File: config.mk
export PLATFORM = asap7
export DESIGN_NAME = aes_key_sched_ctrl
export DESIGN_NICKNAME = d
export VERILOG_FILES = /design/src/rtl/aes_key_sched_ctrl_pkg.sv /design/src/rtl/aes_rk_store.sv /design/src/rtl/aes_key_sched_ctrl.sv
export SDC_FILE = /design/constraint.sdc
export NUM_CORES = 2
export LEC_CHECK = 0
export ABC_AREA = 1
export ABC_CLOCK_PERIOD_IN_PS = 280
export CORE_ASPECT_RATIO = 0.75
export CORE_MARGIN = 1
export CORE_UTILIZATION = 45
export CORNER = BC
export CTS_BUF_LIST = BUFx16f_ASAP7_75t_R
export CTS_CLUSTER_SIZE = 14
export DETAILED_ROUTE_END_ITERATION = 7
export DONT_BUFFER_PORTS = 1
export PLACE_DENSITY = 0.68
export SLEW_MARGIN = 30
export SYNTH_ARGS = -nofsm -noshare
export SYNTH_HDL_FRONTEND = slang
export SYNTH_SLANG_ARGS = --single-unit
File: constraint.sdc
# times in ps, capacitances in fF
create_clock -name clk -period 280 [get_ports clk]
set_clock_uncertainty 15 [all_clocks]
set_input_delay 70 -clock clk [delete_from_list [all_inputs] [get_ports clk]]
set_output_delay 70 -clock clk [all_outputs]
set_load 5 [all_outputs]
File: src/rtl/aes_key_sched_ctrl_pkg.sv
// Shared constants, state encoding and Rcon helper for the AES-128 key-schedule sequencer.
package aes_key_sched_ctrl_pkg;
  localparam int KEY_LEN     = 128;
  localparam int WORD_LEN    = 32;
  localparam int NR          = 10;
  localparam int GEN_TIMEOUT = 15;
  localparam int IDX_W       = 4;
  localparam int TMR_W       = 5;
  localparam logic [7:0] RCON_INIT = 8'h01;

  typedef enum logic [1:0] {
    ST_IDLE  = 2'd0,
    ST_ISSUE = 2'd1,
    ST_WAIT  = 2'd2,
    ST_DONE  = 2'd3
  } state_t;

  function automatic logic [7:0] xtime(input logic [7:0] r);
    return {r[6:0], 1'b0} ^ (r[7] ? 8'h1b : 8'h00);
  endfunction
endpackage

File: src/rtl/aes_rk_store.sv
// Round-key store: (NR+1) x KEY_LEN registers, one write port, one registered read port.
module aes_rk_store
  import aes_key_sched_ctrl_pkg::*;
(
  input  logic               clk,
  input  logic               reset,
  input  logic               i_we,
  input  logic [IDX_W-1:0]   i_waddr,
  input  logic [KEY_LEN-1:0] i_wdata,
  input  logic               i_rd_en,
  input  logic [IDX_W-1:0]   i_rd_addr,
  output logic [KEY_LEN-1:0] o_rd_data
);
  logic [KEY_LEN-1:0] r_mem [NR+1];
  logic [KEY_LEN-1:0] r_rd_data;

  // Read samples the pre-write contents, so a same-entry read/write returns the old key.
  always_ff @(posedge clk or negedge reset) begin
    if (!reset) begin
      for (int i = 0; i <= NR; i++) r_mem[i] <= '0;
      r_rd_data <= '0;
    end else begin
      if (i_we && (i_waddr <= IDX_W'(NR))) r_mem[i_waddr] <= i_wdata;
      if (i_rd_en) r_rd_data <= (i_rd_addr <= IDX_W'(NR)) ? r_mem[i_rd_addr] : '0;
    end
  end

  assign o_rd_data = r_rd_data;
endmodule

File: src/rtl/aes_key_sched_ctrl.sv
// AES-128 key-expansion sequencer: drives an external single-round generator and
// collects round keys 0..NR into the round-key store.
//   state | meaning
//   IDLE  | waiting for start; stores key_in as round key 0
//   ISSUE | one-cycle request to the generator for the current round
//   WAIT  | waiting for the generator result, watchdog running
//   DONE  | one-cycle completion pulse
module aes_key_sched_ctrl
  import aes_key_sched_ctrl_pkg::*;
(
  input  logic                clk,
  input  logic                reset,
  input  logic                i_start,
  input  logic [KEY_LEN-1:0]  i_key_in,
  output logic                o_busy,
  output logic                o_done,
  output logic                o_err,
  output logic                o_rk_valid,
  output logic [IDX_W-1:0]    o_rk_idx,
  output logic [KEY_LEN-1:0]  o_rk_data,
  input  logic                i_rd_en,
  input  logic [IDX_W-1:0]    i_rd_addr,
  output logic [KEY_LEN-1:0]  o_rd_data,
  output logic                o_gen_valid_in,
  output logic [KEY_LEN-1:0]  o_gen_data_in,
  output logic [WORD_LEN-1:0] o_gen_rcon,
  output logic                o_gen_opcode,
  input  logic                i_gen_valid_out,
  input  logic [KEY_LEN-1:0]  i_gen_data_out
);
  state_t              r_state;
  logic [IDX_W-1:0]    r_round;
  logic [7:0]          r_rcon;
  logic [TMR_W-1:0]    r_timer;
  logic                r_busy, r_done, r_err, r_rk_valid, r_gen_valid_in, r_gen_opcode;
  logic [IDX_W-1:0]    r_rk_idx;
  logic [KEY_LEN-1:0]  r_rk_data, r_gen_data_in;
  logic [WORD_LEN-1:0] r_gen_rcon;

  logic                w_st_we;
  logic [IDX_W-1:0]    w_st_waddr;
  logic [KEY_LEN-1:0]  w_st_wdata;

  always_comb begin
    w_st_we    = 1'b0;
    w_st_waddr = '0;
    w_st_wdata = i_key_in;
    if (r_state == ST_IDLE && i_start) begin
      w_st_we = 1'b1;
    end else if (r_state == ST_WAIT && i_gen_valid_out) begin
      w_st_we    = 1'b1;
      w_st_waddr = r_round;
      w_st_wdata = i_gen_data_out;
    end
  end

  // r_rk_data always holds store[round-1] when ISSUE runs, so it feeds the generator directly.
  always_ff @(posedge clk or negedge reset) begin
    if (!reset) begin
      r_state        <= ST_IDLE;
      r_round        <= '0;
      r_rcon         <= RCON_INIT;
      r_timer        <= '0;
      r_busy         <= 1'b0;
      r_done         <= 1'b0;
      r_err          <= 1'b0;
      r_rk_valid     <= 1'b0;
      r_rk_idx       <= '0;
      r_rk_data      <= '0;
      r_gen_valid_in <= 1'b0;
      r_gen_data_in  <= '0;
      r_gen_rcon     <= '0;
      r_gen_opcode   <= 1'b0;
    end else begin
      r_rk_valid     <= 1'b0;
      r_done         <= 1'b0;
      r_gen_valid_in <= 1'b0;
      case (r_state)
        ST_IDLE: if (i_start) begin
          r_rk_valid <= 1'b1;
          r_rk_idx   <= '0;
          r_rk_data  <= i_key_in;
          r_busy     <= 1'b1;
          r_err      <= 1'b0;
          r_round    <= IDX_W'(1);
          r_rcon     <= RCON_INIT;
          r_state    <= ST_ISSUE;
        end
        ST_ISSUE: begin
          r_gen_valid_in <= 1'b1;
          r_gen_data_in  <= r_rk_data;
          r_gen_rcon     <= {r_rcon, {(WORD_LEN-8){1'b0}}};
          r_gen_opcode   <= 1'b0;
          r_timer        <= '0;
          r_state        <= ST_WAIT;
        end
        ST_WAIT: begin
          if (i_gen_valid_out) begin
            r_rk_valid <= 1'b1;
            r_rk_idx   <= r_round;
            r_rk_data  <= i_gen_data_out;
            r_rcon     <= xtime(r_rcon);
            if (r_round == IDX_W'(NR)) begin
              r_state <= ST_DONE;
            end else begin
              r_round <= r_round + 1'b1;
              r_state <= ST_ISSUE;
            end
          end else if (r_timer == TMR_W'(GEN_TIMEOUT-1)) begin
            r_err   <= 1'b1;
            r_busy  <= 1'b0;
            r_state <= ST_IDLE;
          end else begin
            r_timer <= r_timer + 1'b1;
          end
        end
        ST_DONE: begin
          r_done  <= 1'b1;
          r_busy  <= 1'b0;
          r_state <= ST_IDLE;
        end
        default: r_state <= ST_IDLE;
      endcase
    end
  end

  aes_rk_store u_store (
    .clk       (clk),
    .reset     (reset),
    .i_we      (w_st_we),
    .i_waddr   (w_st_waddr),
    .i_wdata   (w_st_wdata),
    .i_rd_en   (i_rd_en),
    .i_rd_addr (i_rd_addr),
    .o_rd_data (o_rd_data)
  );

  assign o_busy         = r_busy;
  assign o_done         = r_done;
  assign o_err          = r_err;
  assign o_rk_valid     = r_rk_valid;
  assign o_rk_idx       = r_rk_idx;
  assign o_rk_data      = r_rk_data;
  assign o_gen_valid_in = r_gen_valid_in;
  assign o_gen_data_in  = r_gen_data_in;
  assign o_gen_rcon     = r_gen_rcon;
  assign o_gen_opcode   = r_gen_opcode;
endmodule

File: asap7_excerpts/config.mk
# Some lines of asap7/config.mk
# The design's config.mk overrides what is set with ?=.
export DONT_USE_CELLS          = *x1p*_ASAP7* *xp*_ASAP7*
export DONT_USE_CELLS          += SDF* ICG*
export IO_PLACER_H             ?= M4
export IO_PLACER_V             ?= M5
export MIN_ROUTING_LAYER       ?= M2
export MIN_CLK_ROUTING_LAYER   ?= M4
export MAX_ROUTING_LAYER       ?= M7
File: asap7_excerpts/tech.lef
# Some lines of asap7/lef/asap7_tech_1x_201209.lef
LAYER M1
  TYPE ROUTING ;
  DIRECTION VERTICAL ;
  PITCH 0.036 ;
  WIDTH 0.018 ;
END M1
LAYER M2
  TYPE ROUTING ;
  DIRECTION HORIZONTAL ;
  WIDTH 0.018 ;
  PITCH 0.045 0.036 ;
END M2
LAYER M3
  TYPE ROUTING ;
  DIRECTION VERTICAL ;
  PITCH 0.036 ;
  WIDTH 0.018 ;
END M3
LAYER M4
  TYPE ROUTING ;
  DIRECTION HORIZONTAL ;
  PITCH 0.048 ;
  WIDTH 0.024 ;
END M4
LAYER M5
  TYPE ROUTING ;
  DIRECTION VERTICAL ;
  PITCH 0.048 ;
  WIDTH 0.024 ;
END M5
LAYER M6
  TYPE ROUTING ;
  DIRECTION HORIZONTAL ;
  PITCH 0.064 ;
  WIDTH 0.032 ;
END M6
LAYER M7
  TYPE ROUTING ;
  DIRECTION VERTICAL ;
  PITCH 0.064 ;
  WIDTH 0.032 ;
  TYPE ROUTING ;
  DIRECTION VERTICAL ;
END M7
# Some lines of asap7/lef/asap7sc7p5t_28_R_1x_220121a.lef
SITE asap7sc7p5t
  CLASS CORE ;
  SIZE 0.054 BY 0.270 ;
END asap7sc7p5t
File: asap7_excerpts/setRC.tcl
# Some lines of asap7/setRC.tcl
# Resistance in kohm and capacitance in fF, per um of wire. Final timing uses extracted values instead.
set_layer_rc -layer M2 -resistance 4.62311E-02 -capacitance 1.84542E-01
set_layer_rc -layer M3 -resistance 3.63251E-02 -capacitance 1.53955E-01
set_layer_rc -layer M4 -resistance 2.03083E-02 -capacitance 1.89434E-01
set_layer_rc -layer M5 -resistance 1.93005E-02 -capacitance 1.71593E-01
set_layer_rc -layer M6 -resistance 1.18619E-02 -capacitance 1.76146E-01
set_layer_rc -layer M7 -resistance 1.25311E-02 -capacitance 1.47030E-01
set_wire_rc -signal -resistance 3.23151E-02 -capacitance 1.73323E-01
set_wire_rc -clock -resistance 5.13971E-02 -capacitance 1.44549E-01
File: asap7_excerpts/cells.lib
/* Parts of the Liberty data used for synthesis and timing (excerpt, values as in the source).
   Cells: for some kinds of gate, the type with the most instances after synthesis. Some cells of
   the worst setup path after layout are included. Delay tables are given for some arcs of that
   path, cut to the rows and columns near its slews and loads. Of an arc's conditions, only those
   that set its delay on the path are kept. All files have the units and conditions of the first.
   Everything else is left out. */
/* asap7/lib/NLDM/asap7sc7p5t_AO_RVT_FF_nldm_211120.lib.gz */
library (asap7sc7p5t_AO_RVT_FF_nldm_211120) {
  delay_model : table_lookup;
  capacitive_load_unit (1,ff);
  leakage_power_unit : "1pW";
  time_unit : "1ps";
  voltage_unit : "1V";
  nom_temperature : 0;
  nom_voltage : 0.77;
  operating_conditions (PVT_0P77V_0C) {
    process : 1;
    temperature : 0;
    voltage : 0.77;
  }
  lu_table_template (delay_template_7x7_x1) {
    variable_1 : input_net_transition;
    variable_2 : total_output_net_capacitance;
  }
  cell (AOI21x1_ASAP7_75t_R) {
    area : 0.11664;
    leakage_power () {
      value : 80.7926;
    }
    pin (Y) {
      direction : output;
      function : "(!A1 * !B) + (!A2 * !B)";
      max_capacitance : 23.04;
      timing () {
        related_pin : "A2";
        timing_sense : negative_unate;
        timing_type : combinational;
        cell_fall (delay_template_7x7_x1) {
          index_1 ("20, 40, 80");
          index_2 ("0.72, 1.44, 2.88");
          values ( \
            "8.257, 10.0469, 13.3079", \
            "10.0276, 12.2812, 16.0728", \
            "12.1806, 15.0858, 19.9442" \
          );
        }
      }
      timing () {
        related_pin : "B";
        timing_sense : negative_unate;
        timing_type : combinational;
        when : "(A1 * !A2)";
        cell_rise (delay_template_7x7_x1) {
          index_1 ("160, 320");
          index_2 ("0.72, 1.44, 2.88");
          values ( \
            "25.2988, 30.3598, 39.3327", \
            "34.2711, 40.972, 52.4448" \
          );
        }
      }
    }
    pin (A1) {
      direction : input;
      capacitance : 1.23979;
    }
    pin (A2) {
      direction : input;
      capacitance : 1.08977;
    }
    pin (B) {
      direction : input;
      capacitance : 1.24162;
    }
  }
}
/* asap7/lib/NLDM/asap7sc7p5t_INVBUF_RVT_FF_nldm_220122.lib.gz */
library (asap7sc7p5t_INVBUF_RVT_FF_nldm_211120) {
  lu_table_template (delay_template_7x7_x1) {
    variable_1 : input_net_transition;
    variable_2 : total_output_net_capacitance;
  }
  cell (BUFx16f_ASAP7_75t_R) {
    area : 0.32076;
    pin (Y) {
      direction : output;
      function : "A";
      max_capacitance : 737.28;
      timing () {
        related_pin : "A";
        timing_sense : positive_unate;
        timing_type : combinational;
        cell_fall (delay_template_7x7_x1) {
          index_1 ("5, 10, 20, 40, 80, 160");
          index_2 ("11.52, 23.04, 46.08, 92.16");
          values ( \
            "15.4053, 17.999, 22.4771, 30.6603", \
            "17.0879, 19.6877, 24.1562, 32.3542", \
            "20.2969, 22.8944, 27.3679, 35.5631", \
            "25.4701, 28.1617, 32.7089, 40.966", \
            "32.6718, 35.5343, 40.2297, 48.6164", \
            "42.729, 45.7778, 50.755, 59.3218" \
          );
        }
      }
    }
    pin (A) {
      direction : input;
      capacitance : 2.5975;
    }
  }
  cell (BUFx4f_ASAP7_75t_R) {
    area : 0.11664;
    pin (Y) {
      direction : output;
      function : "A";
      max_capacitance : 184.32;
      timing () {
        related_pin : "A";
        timing_sense : positive_unate;
        timing_type : combinational;
        cell_fall (delay_template_7x7_x1) {
          index_1 ("5, 10");
          index_2 ("23.04, 46.08");
          values ( \
            "25.7411, 39.3084", \
            "27.4395, 41.0018" \
          );
        }
      }
    }
    pin (A) {
      direction : input;
      capacitance : 1.08995;
    }
  }
  cell (INVx1_ASAP7_75t_R) {
    area : 0.04374;
    leakage_power () {
      value : 32.6162;
    }
    pin (Y) {
      direction : output;
      function : "!A";
      max_capacitance : 46.08;
    }
    pin (A) {
      direction : input;
      capacitance : 0.683716;
    }
  }
}
/* asap7/lib/NLDM/asap7sc7p5t_OA_RVT_FF_nldm_211120.lib.gz */
library (asap7sc7p5t_OA_RVT_FF_nldm_211120) {
  lu_table_template (delay_template_7x7_x1) {
    variable_1 : input_net_transition;
    variable_2 : total_output_net_capacitance;
  }
  cell (OAI21x1_ASAP7_75t_R) {
    area : 0.11664;
    leakage_power () {
      value : 91.5746;
    }
    pin (Y) {
      direction : output;
      function : "(!A1 * !A2) + (!B)";
      max_capacitance : 46.08;
      timing () {
        related_pin : "B";
        timing_sense : negative_unate;
        timing_type : combinational;
        when : "(!A1 * A2)";
        cell_fall (delay_template_7x7_x1) {
          index_1 ("40, 80");
          index_2 ("1.44, 2.88");
          values ( \
            "14.8063, 19.3571", \
            "18.5703, 24.6103" \
          );
        }
      }
    }
    pin (A1) {
      direction : input;
      capacitance : 1.23921;
    }
    pin (A2) {
      direction : input;
      capacitance : 1.07892;
    }
    pin (B) {
      direction : input;
      capacitance : 1.37889;
    }
  }
}
/* asap7/lib/NLDM/asap7sc7p5t_SIMPLE_RVT_FF_nldm_211120.lib.gz */
library (asap7sc7p5t_SIMPLE_RVT_FF_nldm_250407) {
  lu_table_template (delay_template_7x7) {
    variable_1 : input_net_transition;
    variable_2 : total_output_net_capacitance;
  }
  cell (NAND2x1_ASAP7_75t_R) {
    area : 0.08748;
    cell_leakage_power : 73.0228;
    leakage_power () {
      value : 73.0228;
    }
    pin (Y) {
      direction : output;
      function : "(!A) + (!B)";
      max_capacitance : 46.08;
      timing () {
        related_pin : "A";
        timing_sense : negative_unate;
        timing_type : combinational;
        cell_rise (delay_template_7x7) {
          index_1 ("20, 40, 80");
          index_2 ("0.72, 1.44, 2.88");
          values ( \
            "12.2943, 14.6909, 18.764", \
            "16.4925, 19.5726, 24.8797", \
            "22.6271, 26.6672, 33.6571" \
          );
        }
      }
    }
    pin (A) {
      direction : input;
      capacitance : 1.07898;
    }
    pin (B) {
      direction : input;
      capacitance : 1.08055;
    }
  }
}
/* asap7/lib/NLDM/asap7sc7p5t_SEQ_RVT_FF_nldm_220123.lib */
library (asap7sc7p5t_SEQ_RVT_FF_nldm_220123) {
  cell (DFFASRHQNx1_ASAP7_75t_R) {
    area : 0.37908;
    leakage_power () {
      value : 190.671;
    }
    pin (QN) {
      direction : output;
      function : "IQN";
      max_capacitance : 46.08;
    }
    pin (CLK) {
      direction : input;
      capacitance : 0.503152;
    }
    pin (D) {
      direction : input;
      capacitance : 0.623429;
    }
    pin (RESETN) {
      direction : input;
      capacitance : 0.802909;
    }
    pin (SETN) {
      direction : input;
      capacitance : 1.16446;
    }
    ff (IQN,IQNN) {
      clear : "!SETN";
      clocked_on : "CLK";
      next_state : "!D";
      preset : "!RESETN";
    }
  }
}
-- Use of the excerpt's cells after synthesis
- instances and area (cell ; count ; area (sq um)):
    OAI21x1 ; 2194 ; 255.908
    DFFASRHQNx1 ; 1828 ; 692.958
    INVx1 ; 1703 ; 74.489
    NAND2x1 ; 1426 ; 124.746
    AOI21x1 ; 1034 ; 120.606
    BUFx4f ; 2 ; 0.233
    types not in the excerpt (23) ; 2997 ; 259.830
    all cells ; 11184 ; 1528.771

-- Worst setup path after layout, arc by arc
Extracted parasitics: loads include the wires, and delays are computed at the effective capacitance, not at the whole load.
- path kind: input -> register
- arrival at the input port: 70.0 ps
- arc by arc (cell ; timing arc ; edges ; input wire delay (ps) ; input slew (ps) ; load capacitance (fF) ; cell delay (ps)):
    BUFx4f ; A to Y ; fall to fall ; 0.5 ; 1.7 ; 44.43 ; 21.9
    BUFx16f ; A to Y ; fall to fall ; 13.8 ; 80.1 ; 9.99 ; 31.6
    BUFx16f ; A to Y ; fall to fall ; 3.8 ; 16.1 ; 8.72 ; 18.0
    BUFx16f ; A to Y ; fall to fall ; 2.2 ; 10.5 ; 15.06 ; 16.6
    BUFx16f ; A to Y ; fall to fall ; 4.9 ; 19.1 ; 59.38 ; 20.8
    AOI21x1 ; B to Y ; fall to rise ; 74.1 ; 233.2 ; 1.51 ; 35.7
    OAI21x1 ; B to Y ; rise to fall ; 0.1 ; 44.6 ; 2.59 ; 18.8
    NAND2x1 ; A to Y ; fall to rise ; 0.6 ; 24.0 ; 1.86 ; 16.8
    AOI21x1 ; A2 to Y ; rise to fall ; 0.5 ; 21.9 ; 0.83 ; 8.7
- arrival time: 359.7 ps
- data required time: 344.5 ps
- setup slack: -15.2 ps

==> results.md <==
Status:
- The run finished, with violations left.
- The final reports fail on max-slew violations, negative setup slack.

Placement:
- The sum of net half-perimeters after detailed placement is 28600 um.
- The post-placement cell area is 0.00166 mm^2.
- The setup slack after placement is -223 ps.
- Routability-driven placement finished with a final weighted congestion of 0.596.
- Buffers placed on the I/O ports in this run total 0.
- The number of placed instances, taps included, is 13500.

Drt:
- The detailed router put a total of 14000 um of wire on M2.
- The routed length on M3 is 20600 um.
- The wire length on M4 is 5500 um.
- After the first detailed-routing iteration, the DRC count stood at 2309.
- The final routed DRC violation total is 0.
- The detailed-route via count is 114000.
- The iteration count of the initial detailed-routing pass is 5.
- The detail route stage leaves a number of antenna-violating nets equal to 0.
- The via density per instance is 7.66.
- Dividing the detail-routed wire length by the instance count gives 2.79 um.
- The routed design has 41500 um of wire.

Yosys:
- Dividing the synthesized area by the synthesized cell count gives 0.137 um^2.
- In this run, synthesis produced a sequential element count of 1828.
- The top cell type by total area after synthesis is DFFASRHQNx1.
- The most instantiated flip-flop cell in the synthesis netlist is DFFASRHQNx1.
- The share of synthesized registers carrying an async set or reset is 100%.
- Synthesis produced a netlist whose cell count is 11200.
- The total of warnings raised by yosys is 1.
- The netlist area before placement is 0.00153 mm^2.
- The number of unique standard cell types used by synthesis is 29.
- The top cell type by area accounts for 45.3% of the synthesized area.
- Ranked by total cell area, the synthesized netlist is headed by DFFASRHQNx1 (45%), OAI21x1 (17%), NAND2x1 (8.2%).
- The sequential element share of the synthesized area is 45.3%.

Global route:
- Global routing used 13.3% of the available tracks.
- The global-route wire length before repair is 60900 um.
- The pin count of the biggest net entering global routing is 172.
- The total congestion overflow after global routing is 0.
- The number of global-route vias before repair is 102000.

Finish:
- After routing the design area is 0.00182 mm^2.
- The number of nets at the end of the flow is 14600.
- The signed area change from the synthesized netlist to the final layout is 19.2%.
- The number of inserted diodes is 0.
- The count of cells in the finished layout, fillers not included, comes to 14900.
- In the final layout, the share of cells above drive strength 1 is 18.7%.

Critical path:
- The worst setup path is captured at a register.
- The arrival time of data at the critical path endpoint is 360 ps.
- The longest individual stage delay on the worst path is 36 ps.
- In this run the worst path has a maximum fanout of 36.
- The cell with the biggest individual delay on the critical path is AOI21x1.
- The sum of buffers and inverters on the critical path is 5.
- By instance count, the cell type seen most on the critical path is BUFx16f.
- The cell family contributing the most delay on the critical path is buffers and inverters.
- The type of the worst setup path is in2reg.
- At the worst endpoint, the required time is 345 ps.
- The critical path startpoint category is an input pin.
- Walking the worst path, the cells encountered are BUFx4f -> BUFx16f -> BUFx16f -> BUFx16f -> BUFx16f -> AOI21x1 -> OAI21x1 -> NAND2x1 -> AOI21x1.

Power and ir drop:
- The power per unit of standard cell area is 21300 mW/mm^2.
- The maximum VDD drop is 9.65 mV.
- For this design the static power due to leakage is 0.915 uW.

Die:
- The initialized floorplan defines 186 standard-cell rows.
- Once the floorplan was initialized, standard cells occupied 45.3% of the core.
- The floorplan die height is 52.5 um.
- The die footprint is 0.00364 mm^2.
- The area of the core is 0.00338 mm^2.
- From left edge to right edge, the die measures 69.3 um.
- During I/O placement, the number of pins put on the boundary was 691.

Clocking:
- The cell at the root of the clock tree is BUFx16f.
- The sink count of the clock tree is 1828.
- The deepest level of the CTS H-tree is 4.
- The TritonCTS clock tree is done.
- The longest clock path from root to sink contains 4 buffers.
- The clock-pin transition on the worst setup and hold timing paths is 10 ps.
- The clock insertion delay at the later pin of the skew report is 95 ps.
- The number of buffers created by CTS is 156.

STA:
- The final number of setup-violating endpoints is 115.
- The worst slew slack as a fraction of its limit is -8.25%.
- Hold timing on the final database bottoms out at a slack of 14.4 ps.
- After layout, the worst path uses 105% of the clock period.
- Timing would allow up to 3390 MHz.
- The count of endpoints failing hold in the final timing report is 0.
- For the finished layout, the period the worst path requires is 295 ps.
- Setup repair after global routing could not meet its margin everywhere.
- Setup total negative slack on the finished layout was measured at -543 ps.
- The post-layout worst setup margin is -15.2 ps.
- The transition time at the pin with the least slew margin is 346 ps.
- The number of pins exceeding their max-slew limit in the final report is 21.

Worst hold path:
- The path class of the lowest-slack min-delay path is in2reg.

Job:
- Across the run, the number of max-cap violations was 0.
==> worst reg2reg max path: stages (launching register included) <==
cell and delay, ps:
DFFASRHQNx1 42, BUFx3 18, NAND2x2 12, NOR2x2 16
BUFx6f 26, OAI21x1 20, INVx6 14, BUFx24 26
OAI21x1 78, OAI21x1 12
==> state kept, by name, indices dropped and copies added, names as in the netlist, 2 cells and up <==
name	cells
o_gen_data_in	128
o_gen_rcon	8
o_rk_data	128
o_rk_idx	4
r_rcon	8
r_round	4
r_state	2
r_timer	5
u_store.o_rd_data	128
u_store.r_mem	1408
==> final cells by class <==
cell class	instances	area, um^2
clock buffer	157	50.4
clock inverter	8	1.46
fill	15900	1550
inverter	1836	84.0
multi-input combinational	6661	693
sequential	1828	693
tap	560	16.3
tie	1853	81.1
timing repair buffer	1985	204
==> logic make-up after synthesis <==
family / share of synthesized area, %
compound gates: 30.7
buf+inv: 9.60
simple gates: 14.3
flops: 45.3
xor+xnor: 0.0315
other cells: 0.00572
==> placed cells by master (no fill, tap or decap), drive strengths merged <==
cell and count:
NAND2 1429, NOR2 792, AOI21 1034, CKINVDC 2
OR4 7, OA21 5, AND4 1, TIEHI 1828
OA211 1, OR2 3, DFFASRHQN 1828, INV 1842
OAI21 2194, AND3 3, NAND3 4, AOI211 128
TIELO 25, XNOR2 3, AO21 796, BUF 2142
AND2 259, OR3 1, AO22 1
==> repair_timing <==
action                                  in CTS  in global routing
hold buffers                              1068                  0
endpoints found under the hold margin     1880                  0
pin swaps                                    5                 13
gates cloned                                15                 34
setup buffers                               41                 55
endpoints found under the setup margin    1468               1211
==> synthesized netlist by cell type, types with 2 or more instances <==
cell         number
AO21x1          796
AND3x1            3
BUFx2           761
OR4x1             7
AOI21x1        1034
BUFx3            73
BUFx4f            2
NOR2x1          790
OR2x2             2
NAND2x2           3
AOI211x1        128
NAND2x1        1426
OA21x2            5
AND2x2          259
BUFx6f            3
INVx2           133
DFFASRHQNx1    1828
OAI21x1        2194
INVx1          1703
BUFx4            19
NAND3x1           4
NOR2x2            2
XNOR2x2           3
==> path summary, 6_finish.rpt <==
path	startpoint	endpoint	slack [ps]	cells past startpoint
max in group asynchronous	reset	u_store.r_mem[621]	-8	7
max reg2reg	r_state[0]	u_store.r_mem[356]	-11	9
min in group asynchronous	reset	u_store.r_mem[1332]	16	3
min reg2reg	o_rk_idx[1]	o_rk_idx[1]	23	1
max	i_rd_addr[2]	u_store.o_rd_data[54]	-15	9
min	i_key_in[126]	o_rk_data[126]	14	5
==> power breakdown <==
group / internal (uW) / switching (uW)
clock: 5120 / 3850
sequential: 11400 / 1780
combinational: 6300 / 10400
==> per-layer routing <==
metal,track usage (%),vias to the layer above,share of wire [%]
M5,2.51,2,3.2
M6,0,0,0
M7,0,-,0
M1,-,39600,-
M4,3.28,1054,13
M3,27.6,8919,50
M2,31.7,64500,34
==> per-stage QoR <==
stage               util, %  total power, uW
detailed placement     49.1            28200
CTS                    53.2            38200
floorplan                 -            25200
finish                 54.0            38800
global placement       49.1            27900
global route           54.0            40000
(Power assumes the default switching activity.)
